===== src/rtl/vga_timing_gen.sv =====
// VGA timing source: divides the board clock down to the pixel rate, scans x/y, and registers
// sync, blank and colour to the DAC pins exactly one pixel period behind the x/y it exposes.
module vga_timing_gen #(
  parameter int unsigned CLK_DIV  = 2,
  parameter int unsigned H_ACTIVE = 640,
  parameter int unsigned H_FP     = 16,
  parameter int unsigned H_SYNC   = 96,
  parameter int unsigned H_BP     = 48,
  parameter int unsigned V_ACTIVE = 480,
  parameter int unsigned V_FP     = 10,
  parameter int unsigned V_SYNC   = 2,
  parameter int unsigned V_BP     = 33
) (
  input  logic       clk,
  input  logic       rst,
  input  logic [7:0] r_in,
  input  logic [7:0] g_in,
  input  logic [7:0] b_in,
  output logic [9:0] x,
  output logic [9:0] y,
  output logic       active,
  output logic       frame_start,
  output logic       vga_clk,
  output logic       vga_hs,
  output logic       vga_vs,
  output logic       vga_blank_n,
  output logic       vga_sync_n,
  output logic [7:0] vga_r,
  output logic [7:0] vga_g,
  output logic [7:0] vga_b
);

  localparam int unsigned HTotal = H_ACTIVE + H_FP + H_SYNC + H_BP;
  localparam int unsigned VTotal = V_ACTIVE + V_FP + V_SYNC + V_BP;
  localparam int unsigned DivW   = (CLK_DIV > 1) ? $clog2(CLK_DIV) : 1;

  logic [DivW-1:0] div_cnt_q, div_cnt_d;
  logic [9:0]      h_cnt_q, h_cnt_d;
  logic [9:0]      v_cnt_q, v_cnt_d;
  logic            vga_clk_q, vga_clk_d;
  logic            frame_start_q, frame_start_d;
  logic            hs_q, vs_q, blank_n_q;
  logic [7:0]      r_q, g_q, b_q;

  logic pix_ce, h_last, v_last, hs_raw, vs_raw;

  assign pix_ce = (div_cnt_q == DivW'(CLK_DIV - 1));
  assign h_last = (h_cnt_q == 10'(HTotal - 1));
  assign v_last = (v_cnt_q == 10'(VTotal - 1));

  assign active = (h_cnt_q < 10'(H_ACTIVE)) && (v_cnt_q < 10'(V_ACTIVE));
  assign hs_raw = !((h_cnt_q >= 10'(H_ACTIVE + H_FP)) &&
                    (h_cnt_q <  10'(H_ACTIVE + H_FP + H_SYNC)));
  assign vs_raw = !((v_cnt_q >= 10'(V_ACTIVE + V_FP)) &&
                    (v_cnt_q <  10'(V_ACTIVE + V_FP + V_SYNC)));

  always_comb begin
    div_cnt_d     = pix_ce ? '0 : div_cnt_q + DivW'(1);
    h_cnt_d       = h_cnt_q;
    v_cnt_d       = v_cnt_q;
    if (pix_ce) begin
      h_cnt_d = h_last ? '0 : h_cnt_q + 10'd1;
      if (h_last) begin
        v_cnt_d = v_last ? '0 : v_cnt_q + 10'd1;
      end
    end
    // Registered from the next divider value so vga_clk tracks div_cnt without a lag cycle,
    // putting its rising edge mid-way through each stable output window.
    vga_clk_d     = (div_cnt_d >= DivW'(CLK_DIV / 2));
    frame_start_d = pix_ce && h_last && v_last;
  end

  always_ff @(posedge clk or posedge rst) begin
    if (rst) begin
      div_cnt_q     <= '0;
      h_cnt_q       <= '0;
      v_cnt_q       <= '0;
      vga_clk_q     <= 1'b0;
      frame_start_q <= 1'b0;
      hs_q          <= 1'b1;
      vs_q          <= 1'b1;
      blank_n_q     <= 1'b0;
      r_q           <= '0;
      g_q           <= '0;
      b_q           <= '0;
    end else begin
      div_cnt_q     <= div_cnt_d;
      h_cnt_q       <= h_cnt_d;
      v_cnt_q       <= v_cnt_d;
      vga_clk_q     <= vga_clk_d;
      frame_start_q <= frame_start_d;
      if (pix_ce) begin
        hs_q      <= hs_raw;
        vs_q      <= vs_raw;
        blank_n_q <= active;
        r_q       <= active ? r_in : '0;
        g_q       <= active ? g_in : '0;
        b_q       <= active ? b_in : '0;
      end
    end
  end

  assign x           = h_cnt_q;
  assign y           = v_cnt_q;
  assign frame_start = frame_start_q;
  assign vga_clk     = vga_clk_q;
  assign vga_hs      = hs_q;
  assign vga_vs      = vs_q;
  assign vga_blank_n = blank_n_q;
  assign vga_sync_n  = 1'b0;
  assign vga_r       = r_q;
  assign vga_g       = g_q;
  assign vga_b       = b_q;

endmodule

===== config.mk =====
export PLATFORM = asap7
export DESIGN_NAME = vga_timing_gen
export DESIGN_NICKNAME = d
export VERILOG_FILES = /design/src/rtl/vga_timing_gen.sv
export SDC_FILE = /design/constraint.sdc
export NUM_CORES = 1
export LEC_CHECK = 0
export ABC_AREA = 0
export BUFFER_PORTS_ARGS = -buffer_cell BUFx2_ASAP7_75t_R
export CAP_MARGIN = 20
export CORE_MARGIN = 1.5
export CORE_UTILIZATION = 29
export CORNER = WC
export CTS_CLUSTER_SIZE = 14
export DETAILED_ROUTE_END_ITERATION = 10
export PLACE_DENSITY = 0.55
export SYNTH_ARGS = -nofsm -noshare
export SYNTH_HDL_FRONTEND = slang
export SYNTH_SLANG_ARGS = --single-unit
export TNS_END_PERCENT = 30

===== constraint.sdc =====
# times in ps, capacitances in fF
create_clock -name clk -period 1140 [get_ports clk]
set_input_delay 342 -clock clk [delete_from_list [all_inputs] [get_ports clk]]
set_output_delay 342 -clock clk [all_outputs]
set_load 2 [all_outputs]

==> flow_metrics.py, run 1 <==
metrics = {
    "power": {
        "netSwitchingPower_mw": 0.0164,
        "peakVddDrop_uv": 664,
        "power.share.sequential_pct": 51.0,
        "swShare_pct": 28.6,
        "power.leakage_nw": 418,
        "p_clk_share_pct": 37.8,
        "intPower_mw": 0.0404,
        "combinationalPowerShare_pct": 11.2,
        "power_density_mw_per_mm2": 1320,
    },
    "drt": {
        "remaining_drc_errors": 0,
        "antenna_left": 0,
        "vias_per_cell": 5.79,
        "post_drt_wl_per_cell_um": 1.79,
        "firstDrtPassIters": 2,
        "drtIter0Drc": 59,
        "wl_m4_um": 64,
        "dr_total_vias": 2408,
        "wl_um": 746,
        "wl_m2_um": 328,
        "top_layer_used": "M5",
        "wl_m3_um": 326,
    },
    "yosys": {
        "postSynthAreaPerCell_um2": 0.155,
        "syn_inst": 218,
        "ys_types": 29,
        "ys_ff_latch": 49,
        "ys_seq_area_share_pct": 55.1,
        "syn_area_um2": 33.7,
        "yosysWarnings": 1,
    },
    "finish": {
        "multi_input_area_um2": 11.6,
        "regArea_um2": 18.6,
        "syn2layout_area_growth_pct": 28.9,
        "fillCellCount": 582,
        "final_cell_mix": "77 x BUFx2, 50 x INVx1, 49 x DFFASRHQNx1, 49 x TIEHIx1, 24 x AO22x1",
        "finalNetCount": 363,
        "final_cells": 416,
        "drive_above_1_share_pct": 33.1,
        "n_antenna_cell": 0,
        "final_common_cell": "BUFx2",
    },
    "critical_path": {
        "arrival_ps": 366,
        "crit_fanout": 6,
        "rrSetupSlack_ps": 617,
        "endpoint_kind": "output pin",
        "required_ps": 798,
        "crit_type": "reg -> out",
        "cp-start-kind": "register",
    },
    "floorplanning": {
        "num_io_pins": 77,
        "die_h_um": 13.8,
        "initial_utilization_pct": 29.8,
        "coreArea_um2": 113,
        "design.die.area_um2": 190,
        "fp-row-count": 39,
        "die-width_um": 13.8,
    },
    "place": {
        "dp.cells": 408,
        "post-place-ws_ps": 532,
        "place.gp.congestion": 0.492,
        "dp_hpwl_um": 570,
        "port_buffers": 75,
    },
    "sta": {
        "layout_setup_ws_ps": 432,
        "post-route-min-period_ps": 708,
        "skew_ps": 5.69,
        "period_share_pct": 62.1,
        "max_freq_mhz": 1410,
        "setup_viol": 0,
        "tightest_slew_ps": 179,
        "rsz0062_at_grt": "no",
        "fin_setup_tns_ps": 0,
        "hold_viol": 0,
        "drv_slew": 0,
        "relSlewSlack_pct": 43.9,
    },
    "grt": {
        "gr-total-overflow": 0,
        "grt_pass1_wl_mm": 1.19,
        "grt_pass1_vias": 2233,
        "grtUsageTotal_pct": 4.77,
        "grt_max_degree": 32,
    },
    "cts": {
        "cts_setup_buffers": 0,
        "cts_buffer_depth": 2,
        "cts_resized": 0,
        "cts_made_buffers": 5,
        "cts_sinks": 49,
        "cts-root-buf": "BUFx4",
        "clkLatencyLatePin_ps": 84,
        "cts-htree-levels": 2,
        "holdBufCountCts": 0,
        "clk_pin_slew_worst_paths_ps": 41,
        "cts_tree": "built",
    },
    "hold_path": {
        "hp-class": "reg -> reg",
    },
    "status": {
        "status": "complete, no violations",
    },
    "run": {
        "drv_cap": 0,
    },
}
[final cells by class]
type / count / share of cell area, %
Sequential cell: 49 / 42.8
Multi-Input combinational cell: 102 / 26.8
Timing Repair Buffer: 77 / 12.9
Inverter: 52 / 5.31
Tap cell: 78 / 5.24
Tie cell: 50 / 5.04
Clock buffer: 6 / 1.58
Clock inverter: 2 / 0.369
[path summary, 6_finish.rpt]
check / startpoint / end / cells after the start
max: y[5]$_DFFE_PP0P_ / active / 3
min reg2reg: vga_hs$_DFFE_PP1P_ / vga_hs$_DFFE_PP1P_ / 1
min in group asynchronous: rst / vga_g[2]$_DFFE_PP0P_ / 2
min: vga_hs$_DFFE_PP1P_ / vga_hs$_DFFE_PP1P_ / 1
max in group asynchronous: rst / vga_hs$_DFFE_PP1P_ / 3
max reg2reg: div_cnt_q$_DFF_PP0_ / y[9]$_DFFE_PP0P_ / 5
[state kept, by name, indices dropped and copies added, names as in the netlist]
| name | flops |
|---|---|
| x | 10 |
| y | 10 |
| vga_b | 8 |
| vga_g | 8 |
| vga_r | 8 |
| div_cnt_q | 1 |
| frame_start | 1 |
| vga_blank_n | 1 |
| vga_hs | 1 |
| vga_vs | 1 |
[worst max-delay path: stages, from the launching register on]
cell and delay (ps):
DFFASRHQNx1 123, OR4x1 83, AND3x1 39, BUFx2 36
[per-layer routing]
metal,vias to the layer above,global-route usage [%]
M1,903,-
M2,1329,11.5
M3,143,8.56
M4,33,1.95
M5,0,1.43
M6,0,0
M7,-,0
[kinds of logic (layout without fill, tap and decap cells)]
kind of cell    count (synthesis)  count (layout)  share of synthesized area (%)
xor+xnor                       11              11                           5.28
compound gates                 41              41                           14.9
other cells                     2              50                          0.260
flops                          49              49                           55.1
buf+inv                        65             137                           10.1
simple gates                   50              50                           14.3
[cells in the mapped netlist (all sizes together)]
| master | count | area, um^2 |
|---|---|---|
| INV | 52 | 2.29 |
| DFFASRHQN | 49 | 18.6 |
| AO22 | 24 | 3.15 |
| BUF | 13 | 1.12 |
| OR3 | 10 | 0.875 |
| XNOR2 | 10 | 1.62 |
| OR4 | 9 | 0.919 |
| AND3 | 7 | 0.627 |
| AO21 | 7 | 0.612 |
| NOR2 | 5 | 0.437 |
| OR2 | 5 | 0.437 |
| OR5 | 5 | 0.583 |
| OAI21 | 4 | 0.467 |
| AND2 | 3 | 0.262 |
| AND4 | 3 | 0.306 |
| AND5 | 2 | 0.233 |
| OA211 | 2 | 0.233 |
| OA21 | 2 | 0.204 |
| AO31 | 1 | 0.233 |
| AOI21 | 1 | 0.117 |
| NAND2 | 1 | 0.146 |
| TIEHI | 1 | 0.0437 |
| TIELO | 1 | 0.0437 |
| XOR2 | 1 | 0.160 |
[power by group through the flow]
stage               sequential [mW]  combinational [mW]  clock, mW
global placement             0.0300             0.00642          0
floorplan                    0.0301             0.00376          0
detailed placement           0.0300             0.00643          0
CTS                          0.0292             0.00647     0.0226
finish                       0.0292             0.00642     0.0217
global route                 0.0292             0.00693     0.0237
[through the flow]
| stage | util, % | hold WS [ps] | instance area (um^2) | power, mW |
|---|---|---|---|---|
| finish | 38.4 | 83.0 | 43.4 | 0.0572 |
| global route | 38.4 | 89.6 | 43.4 | 0.0598 |
| CTS | 38.4 | 85.0 | 43.4 | 0.0582 |
| detailed placement | 37.6 | 83.8 | 42.6 | 0.0365 |
| global placement | 37.6 | 83.1 | 42.6 | 0.0364 |
| floorplan | - | 79.2 | 35.8 | 0.0338 |
Power figures use the tool's default switching activity.
==> inputs of run 2 (changes only) <==
--- a/config.mk
+++ b/config.mk
@@ -5,7 +5,7 @@
 export SDC_FILE = /design/constraint.sdc
 export NUM_CORES = 1
 export LEC_CHECK = 0
-export ABC_AREA = 0
+export ABC_AREA = 1
 export BUFFER_PORTS_ARGS = -buffer_cell BUFx2_ASAP7_75t_R
 export CAP_MARGIN = 20
 export CORE_MARGIN = 1.5
@@ -13,7 +13,7 @@
 export CORNER = WC
 export CTS_CLUSTER_SIZE = 14
 export DETAILED_ROUTE_END_ITERATION = 10
-export PLACE_DENSITY = 0.55
+export PLACE_DENSITY = 0.54
 export SYNTH_ARGS = -nofsm -noshare
 export SYNTH_HDL_FRONTEND = slang
 export SYNTH_SLANG_ARGS = --single-unit
==> constraint.sdc (replaced) <==
# times in ps, capacitances in fF
create_clock -name clk -period 705 [get_ports clk]
set_input_delay 211.5 -clock clk [delete_from_list [all_inputs] [get_ports clk]]
set_output_delay 211.5 -clock clk [all_outputs]
set_load 2 [all_outputs]
==> flow_metrics.py, run 2 <==
metrics = {
    "status": {
        "status": "complete, no violations",
    },
    "finish": {
        "final_cell_mix": "76 x BUFx2, 71 x INVx1, 49 x DFFASRHQNx1, 49 x TIEHIx1, 41 x NAND2x1",
        "n_antenna_cell": 0,
        "finalNetCount": 441,
        "drive_above_1_share_pct": 28.1,
        "final_common_cell": "BUFx2",
        "syn2layout_area_growth_pct": 24.0,
        "design_area_um2": 49.5,
    },
    "hold_path": {
        "hp-class": "reg -> reg",
        "hold_start": "vga_blank_n$_DFFE_PP0P_",
    },
    "place": {
        "place.gp.congestion": 0.519,
        "dpl_cell_area_um2": 48.7,
        "post-place-ws_ps": 206,
        "port_buffers": 75,
        "dp_hpwl_um": 634,
    },
    "power": {
        "p_clk_share_pct": 36.8,
        "swShare_pct": 32.0,
        "power.share.sequential_pct": 50.7,
        "combinationalPowerShare_pct": 12.4,
        "power.leakage_nw": 494,
        "peakVddDrop_uv": 629,
        "power_density_mw_per_mm2": 1880,
        "netSwitchingPower_mw": 0.0297,
        "intPower_mw": 0.0626,
    },
    "cts": {
        "clkLatencyLatePin_ps": 85,
        "cts_buffer_depth": 2,
        "cts-root-buf": "BUFx4",
        "clk_pin_slew_worst_paths_ps": 44,
        "cts_resized": 0,
        "cts_made_buffers": 5,
        "cts_sinks": 49,
        "holdBufCountCts": 0,
        "cts_setup_buffers": 0,
        "cts-htree-levels": 2,
        "cts_tree": "built",
    },
    "grt": {
        "grt_pass1_vias": 2617,
        "grt_max_degree": 27,
        "m2_usage_pct": 10.8,
        "gr-total-overflow": 0,
        "grtUsagem4_pct": 2.18,
        "grtUsageTotal_pct": 4.77,
        "busiest_layer": "M2",
        "grt_util_m3_pct": 9.03,
        "grt_pass1_wl_mm": 1.31,
    },
    "yosys": {
        "synth-compound-area-share_pct": 13.5,
        "netlist_top_cells_count": "72 x INVx1, 49 x DFFASRHQNx1, 41 x NAND2x1",
        "syn_area_um2": 39.9,
        "postSynthAreaPerCell_um2": 0.135,
        "synth_top_area_cell": "DFFASRHQNx1",
        "synth_xor_area_share_pct": 2.41,
        "synthAdderAreaFrac_pct": 0,
        "synth_comb_area_leader": "simple AND/OR/NAND/NOR gates",
        "synth_simple_gate_area_share_pct": 24.4,
        "synth-main-ff-cell": "DFFASRHQNx1",
        "syn_inst": 296,
        "synth_most_common_cell": "INVx1",
        "ys_seq_area_share_pct": 46.5,
        "synth-async-reset-ratio_pct": 100,
        "ys_top_cells_by_area": "DFFASRHQNx1 47%, OAI21x1 9.1%, NAND2x1 9.0%",
        "synth.top_cell.area_share_pct": 46.5,
        "yosysWarnings": 1,
        "ys_ff_latch": 49,
        "ys_types": 29,
    },
    "sta": {
        "fin_setup_tns_ps": 0,
        "skew_ps": 5.67,
        "tightest_slew_ps": 227,
        "layout_setup_ws_ps": 108,
        "relSlewSlack_pct": 29.0,
        "holdWs_ps": 85.0,
        "post-route-min-period_ps": 597,
        "setup_viol": 0,
        "period_share_pct": 84.7,
        "rsz0062_at_grt": "no",
        "max_freq_mhz": 1680,
        "hold_viol": 0,
        "drv_slew": 0,
    },
    "floorplanning": {
        "design.die.area_um2": 217,
        "die_h_um": 14.7,
        "fp-row-count": 43,
        "initial_utilization_pct": 29.3,
        "num_io_pins": 77,
        "die-width_um": 14.7,
        "coreArea_um2": 136,
    },
    "drt": {
        "vias_per_cell": 5.22,
        "firstDrtPassIters": 2,
        "wl_um": 809,
        "remaining_drc_errors": 0,
        "drtIter0Drc": 62,
        "post_drt_wl_per_cell_um": 1.61,
        "dr_total_vias": 2622,
        "antenna_left": 0,
    },
    "critical_path": {
        "reg2reg_depth": 5,
        "required_ps": 494,
        "worst_path_max_delay_cell": "DFFASRHQNx1",
        "r2r_end": "y[5]$_DFFE_PP0P_",
        "cp-startpoint": "y[6]$_DFFE_PP0P_",
        "arrival_ps": 385,
        "crit_type": "reg -> out",
        "rrSetupSlack_ps": 241,
        "worstPathCellList": "NOR2x2 > NAND3x2 > AND3x1 > BUFx2",
        "cpPeakStageDelay_ps": 123,
        "crit_end": "active",
        "timing.rr.start": "div_cnt_q$_DFF_PP0_",
        "endpoint_kind": "output pin",
        "crit_fanout": 4,
        "cp-start-kind": "register",
    },
    "run": {
        "drv_cap": 0,
    },
}
==> run 2: changes by cell type after synthesis, moves of 7 or more <==
cell,before,now
AO22x1,24,0
NAND2x1,0,41
OAI21x1,4,31
NOR2x1,5,26
OR4x1,9,1
AND2x2,3,10
XNOR2x2,9,0
OR3x1,10,2
INVx1,51,72
==> run 2: cell families (layout without fill, tap and decap cells) <==
logic type / Yosys count / count (layout)
and+or+nand+nor: 99 / 99
xor gates and xnor gates: 6 / 6
AOI/OAI and AO/OA: 48 / 48
DFF: 49 / 49
other: 2 / 50
buffers and inverters: 92 / 164
==> run 2: worst min path at each step <==
stage	endpoint	slack [ps]	cells after the start
after floorplan	vga_blank_n$_DFFE_PP0P_	80	1
after global placement	vga_blank_n$_DFFE_PP0P_	85	1
after detailed placement	vga_blank_n$_DFFE_PP0P_	86	1
after CTS	vga_blank_n$_DFFE_PP0P_	86	1
after global routing	vga_blank_n$_DFFE_PP0P_	89	1
final	vga_blank_n$_DFFE_PP0P_	85	1
==> run 2: per-stage QoR <==
step / cells / util, % / power (mW)
floorplan: 344 / - / 0.0557
global placement: 494 / 35.8 / 0.0602
detailed placement: 494 / 35.8 / 0.0603
CTS: 502 / 36.4 / 0.0947
global route: 502 / 36.4 / 0.0975
finish: 502 / 36.4 / 0.0928
==> run 2: cell type report <==
type                    count  area [um^2]
fillers                   727         86.6
inverters                  79         3.72
tie cells                  50         2.19
clock buffers               5        0.510
multi-input cells         153         16.1
clock inverters             3        0.262
well taps                  86         2.51
flip-flops and latches     49         18.6
repair buffers             77         5.63
==> run 2: critical path, delay by kind of cell, from the launching register on <==
kind	cells	cell delay, ps
buf+inv	1	42
flops	1	123
simple gates	3	134
==> run 2: power groups by stage <==
stage | registers, mW | clock network (mW) | logic (mW)
floorplan | 0.0485 | 0 | 0.00721
global placement | 0.0485 | 0 | 0.0117
detailed placement | 0.0485 | 0 | 0.0118
CTS | 0.0471 | 0.0358 | 0.0118
global route | 0.0471 | 0.0378 | 0.0125
finish | 0.0471 | 0.0342 | 0.0115
==> run 2: per-layer routing <==
metal	part of all wire [%]	wire (um)
M7	0	0
M6	0	0
M5	4.0	32
M4	8.0	65
M3	46	371
M2	42	339
==> inputs of run 3 (changes only) <==
==> constraint.sdc (replaced) <==
# times in ps, capacitances in fF
create_clock -name clk -period 590 [get_ports clk]
set_input_delay 177 -clock clk [delete_from_list [all_inputs] [get_ports clk]]
set_output_delay 177 -clock clk [all_outputs]
set_load 2 [all_outputs]
==> flow_metrics.py, run 3 (synthesized netlist as in run 2, its figures left out) <==
metrics = {
    "sta": {
        "hold_viol": 0,
        "post-route-min-period_ps": 561,
        "period_share_pct": 95.1,
        "rsz0062_at_grt": "no",
        "fin_setup_tns_ps": 0,
        "skew_ps": 5.88,
        "setup_viol": 0,
        "tightest_slew_ps": 222,
        "max_freq_mhz": 1780,
        "relSlewSlack_pct": 30.7,
        "drv_slew": 0,
    },
    "power": {
        "power.share.sequential_pct": 50.0,
        "power_density_mw_per_mm2": 2270,
        "peakVddDrop_uv": 847,
        "power.leakage_nw": 499,
        "intPower_mw": 0.0789,
        "p_clk_share_pct": 37.8,
        "power_mw": 0.113,
        "netSwitchingPower_mw": 0.0332,
        "swShare_pct": 29.5,
        "combinationalPowerShare_pct": 12.3,
    },
    "finish": {
        "drive_above_1_share_pct": 28.3,
        "final_common_cell": "BUFx2",
        "syn2layout_area_growth_pct": 24.4,
        "finalNetCount": 442,
        "multi_input_area_um2": 16.1,
        "fillCellCount": 727,
        "design_area_um2": 49.6,
        "final_cell_mix": "77 x BUFx2, 71 x INVx1, 49 x DFFASRHQNx1, 49 x TIEHIx1, 41 x NAND2x1",
        "n_antenna_cell": 0,
        "regArea_um2": 18.6,
    },
    "floorplanning": {
        "fp-row-count": 43,
        "num_io_pins": 77,
        "coreArea_um2": 136,
        "die_h_um": 14.7,
        "initial_utilization_pct": 29.3,
        "design.die.area_um2": 217,
        "die-width_um": 14.7,
    },
    "critical_path": {
        "required_ps": 413,
        "worst-path-buf-inv": 1,
        "worstPathCellList": "NOR2x2 > NAND3x2 > AND3x1 > BUFx2",
        "path_delay_family": "simple AND/OR/NAND/NOR gates",
        "worst_path_max_delay_cell": "DFFASRHQNx1",
        "crit_fanout": 4,
        "cp-start-kind": "register",
        "arrival_ps": 384,
        "endpoint_kind": "output pin",
        "cpPeakStageDelay_ps": 122,
        "crit_type": "reg -> out",
    },
    "drt": {
        "remaining_drc_errors": 0,
        "dr_total_vias": 2595,
        "drtIter0Drc": 42,
        "wl_um": 792,
        "firstDrtPassIters": 2,
        "vias_per_cell": 5.16,
        "post_drt_wl_per_cell_um": 1.57,
        "antenna_left": 0,
    },
    "grt": {
        "grtUsagem4_pct": 2.62,
        "grt_util_m3_pct": 8.49,
        "m2_usage_pct": 10.9,
        "grt_max_degree": 29,
        "busiest_layer": "M2",
        "grt_pass1_vias": 2558,
        "gr-total-overflow": 0,
        "grtUsageTotal_pct": 4.75,
        "grt_pass1_wl_mm": 1.29,
    },
    "cts": {
        "cts_buffer_depth": 2,
        "cts_made_buffers": 5,
        "cts_setup_buffers": 0,
        "cts-root-buf": "BUFx4",
        "cts_tree": "built",
        "clkLatencyLatePin_ps": 86,
        "clk_pin_slew_worst_paths_ps": 41,
        "cts_resized": 0,
        "cts_sinks": 49,
        "cts-htree-levels": 2,
        "holdBufCountCts": 0,
    },
    "run": {
        "drv_cap": 0,
    },
    "hold_path": {
        "hp-class": "reg -> reg",
    },
    "place": {
        "place.gp.congestion": 0.531,
        "dp_hpwl_um": 618,
        "dpl_cell_area_um2": 48.8,
        "port_buffers": 75,
    },
    "status": {
        "status": "complete, no violations",
    },
}
[run 3: power groups by stage]
| stage | registers [mW] | logic [mW] | clock network [mW] |
|---|---|---|---|
| finish | 0.0563 | 0.0138 | 0.0425 |
| global placement | 0.0579 | 0.0139 | 0 |
| global route | 0.0563 | 0.0149 | 0.0471 |
| floorplan | 0.0580 | 0.00855 | 0 |
| CTS | 0.0562 | 0.0141 | 0.0445 |
| detailed placement | 0.0579 | 0.0140 | 0 |
[run 3: through the flow]
stage / std cells / utilization [%] / hold WS (ps) / worst slack [ps]
global route: 503 / 36.5 / 89.2 / 8.32
floorplan: 344 / - / 79.6 / 109
CTS: 503 / 36.5 / 85.1 / 22.0
detailed placement: 495 / 35.9 / 85.7 / 126
global placement: 495 / 35.9 / 84.8 / 129
finish: 503 / 36.5 / 84.5 / 29.2
[run 3: layer usage]
layer	vias to the layer above	part of all wire (%)	wire [um]
M5	0	4.3	34
M1	1053	-	-
M3	118	44	348
M2	1385	42	334
M7	-	0	0
M6	0	0	0
M4	39	9.3	74
[run 3: area by class of cell]
class,count,area share (%)
multi-input combinational,153,32.4
clock inverter,1,0.147
tie,50,4.41
clock buffer,7,1.53
inverter,79,7.49
timing repair buffer,78,11.6
tap,86,5.05
sequential,49,37.4
[run 3: worst paths after layout]
kind,startpoint,end,slack (ps),depth (start not counted)
max,y[6]$_DFFE_PP0P_,active,29,4
min,vga_blank_n$_DFFE_PP0P_,vga_blank_n$_DFFE_PP0P_,85,1
max reg2reg,x[3]$_DFFE_PP0P_,y[7]$_DFFE_PP0P_,165,6
min reg2reg,vga_blank_n$_DFFE_PP0P_,vga_blank_n$_DFFE_PP0P_,85,1
max in group asynchronous,rst,vga_r[6]$_DFFE_PP0P_,302,3
min in group asynchronous,rst,vga_blank_n$_DFFE_PP0P_,136,2
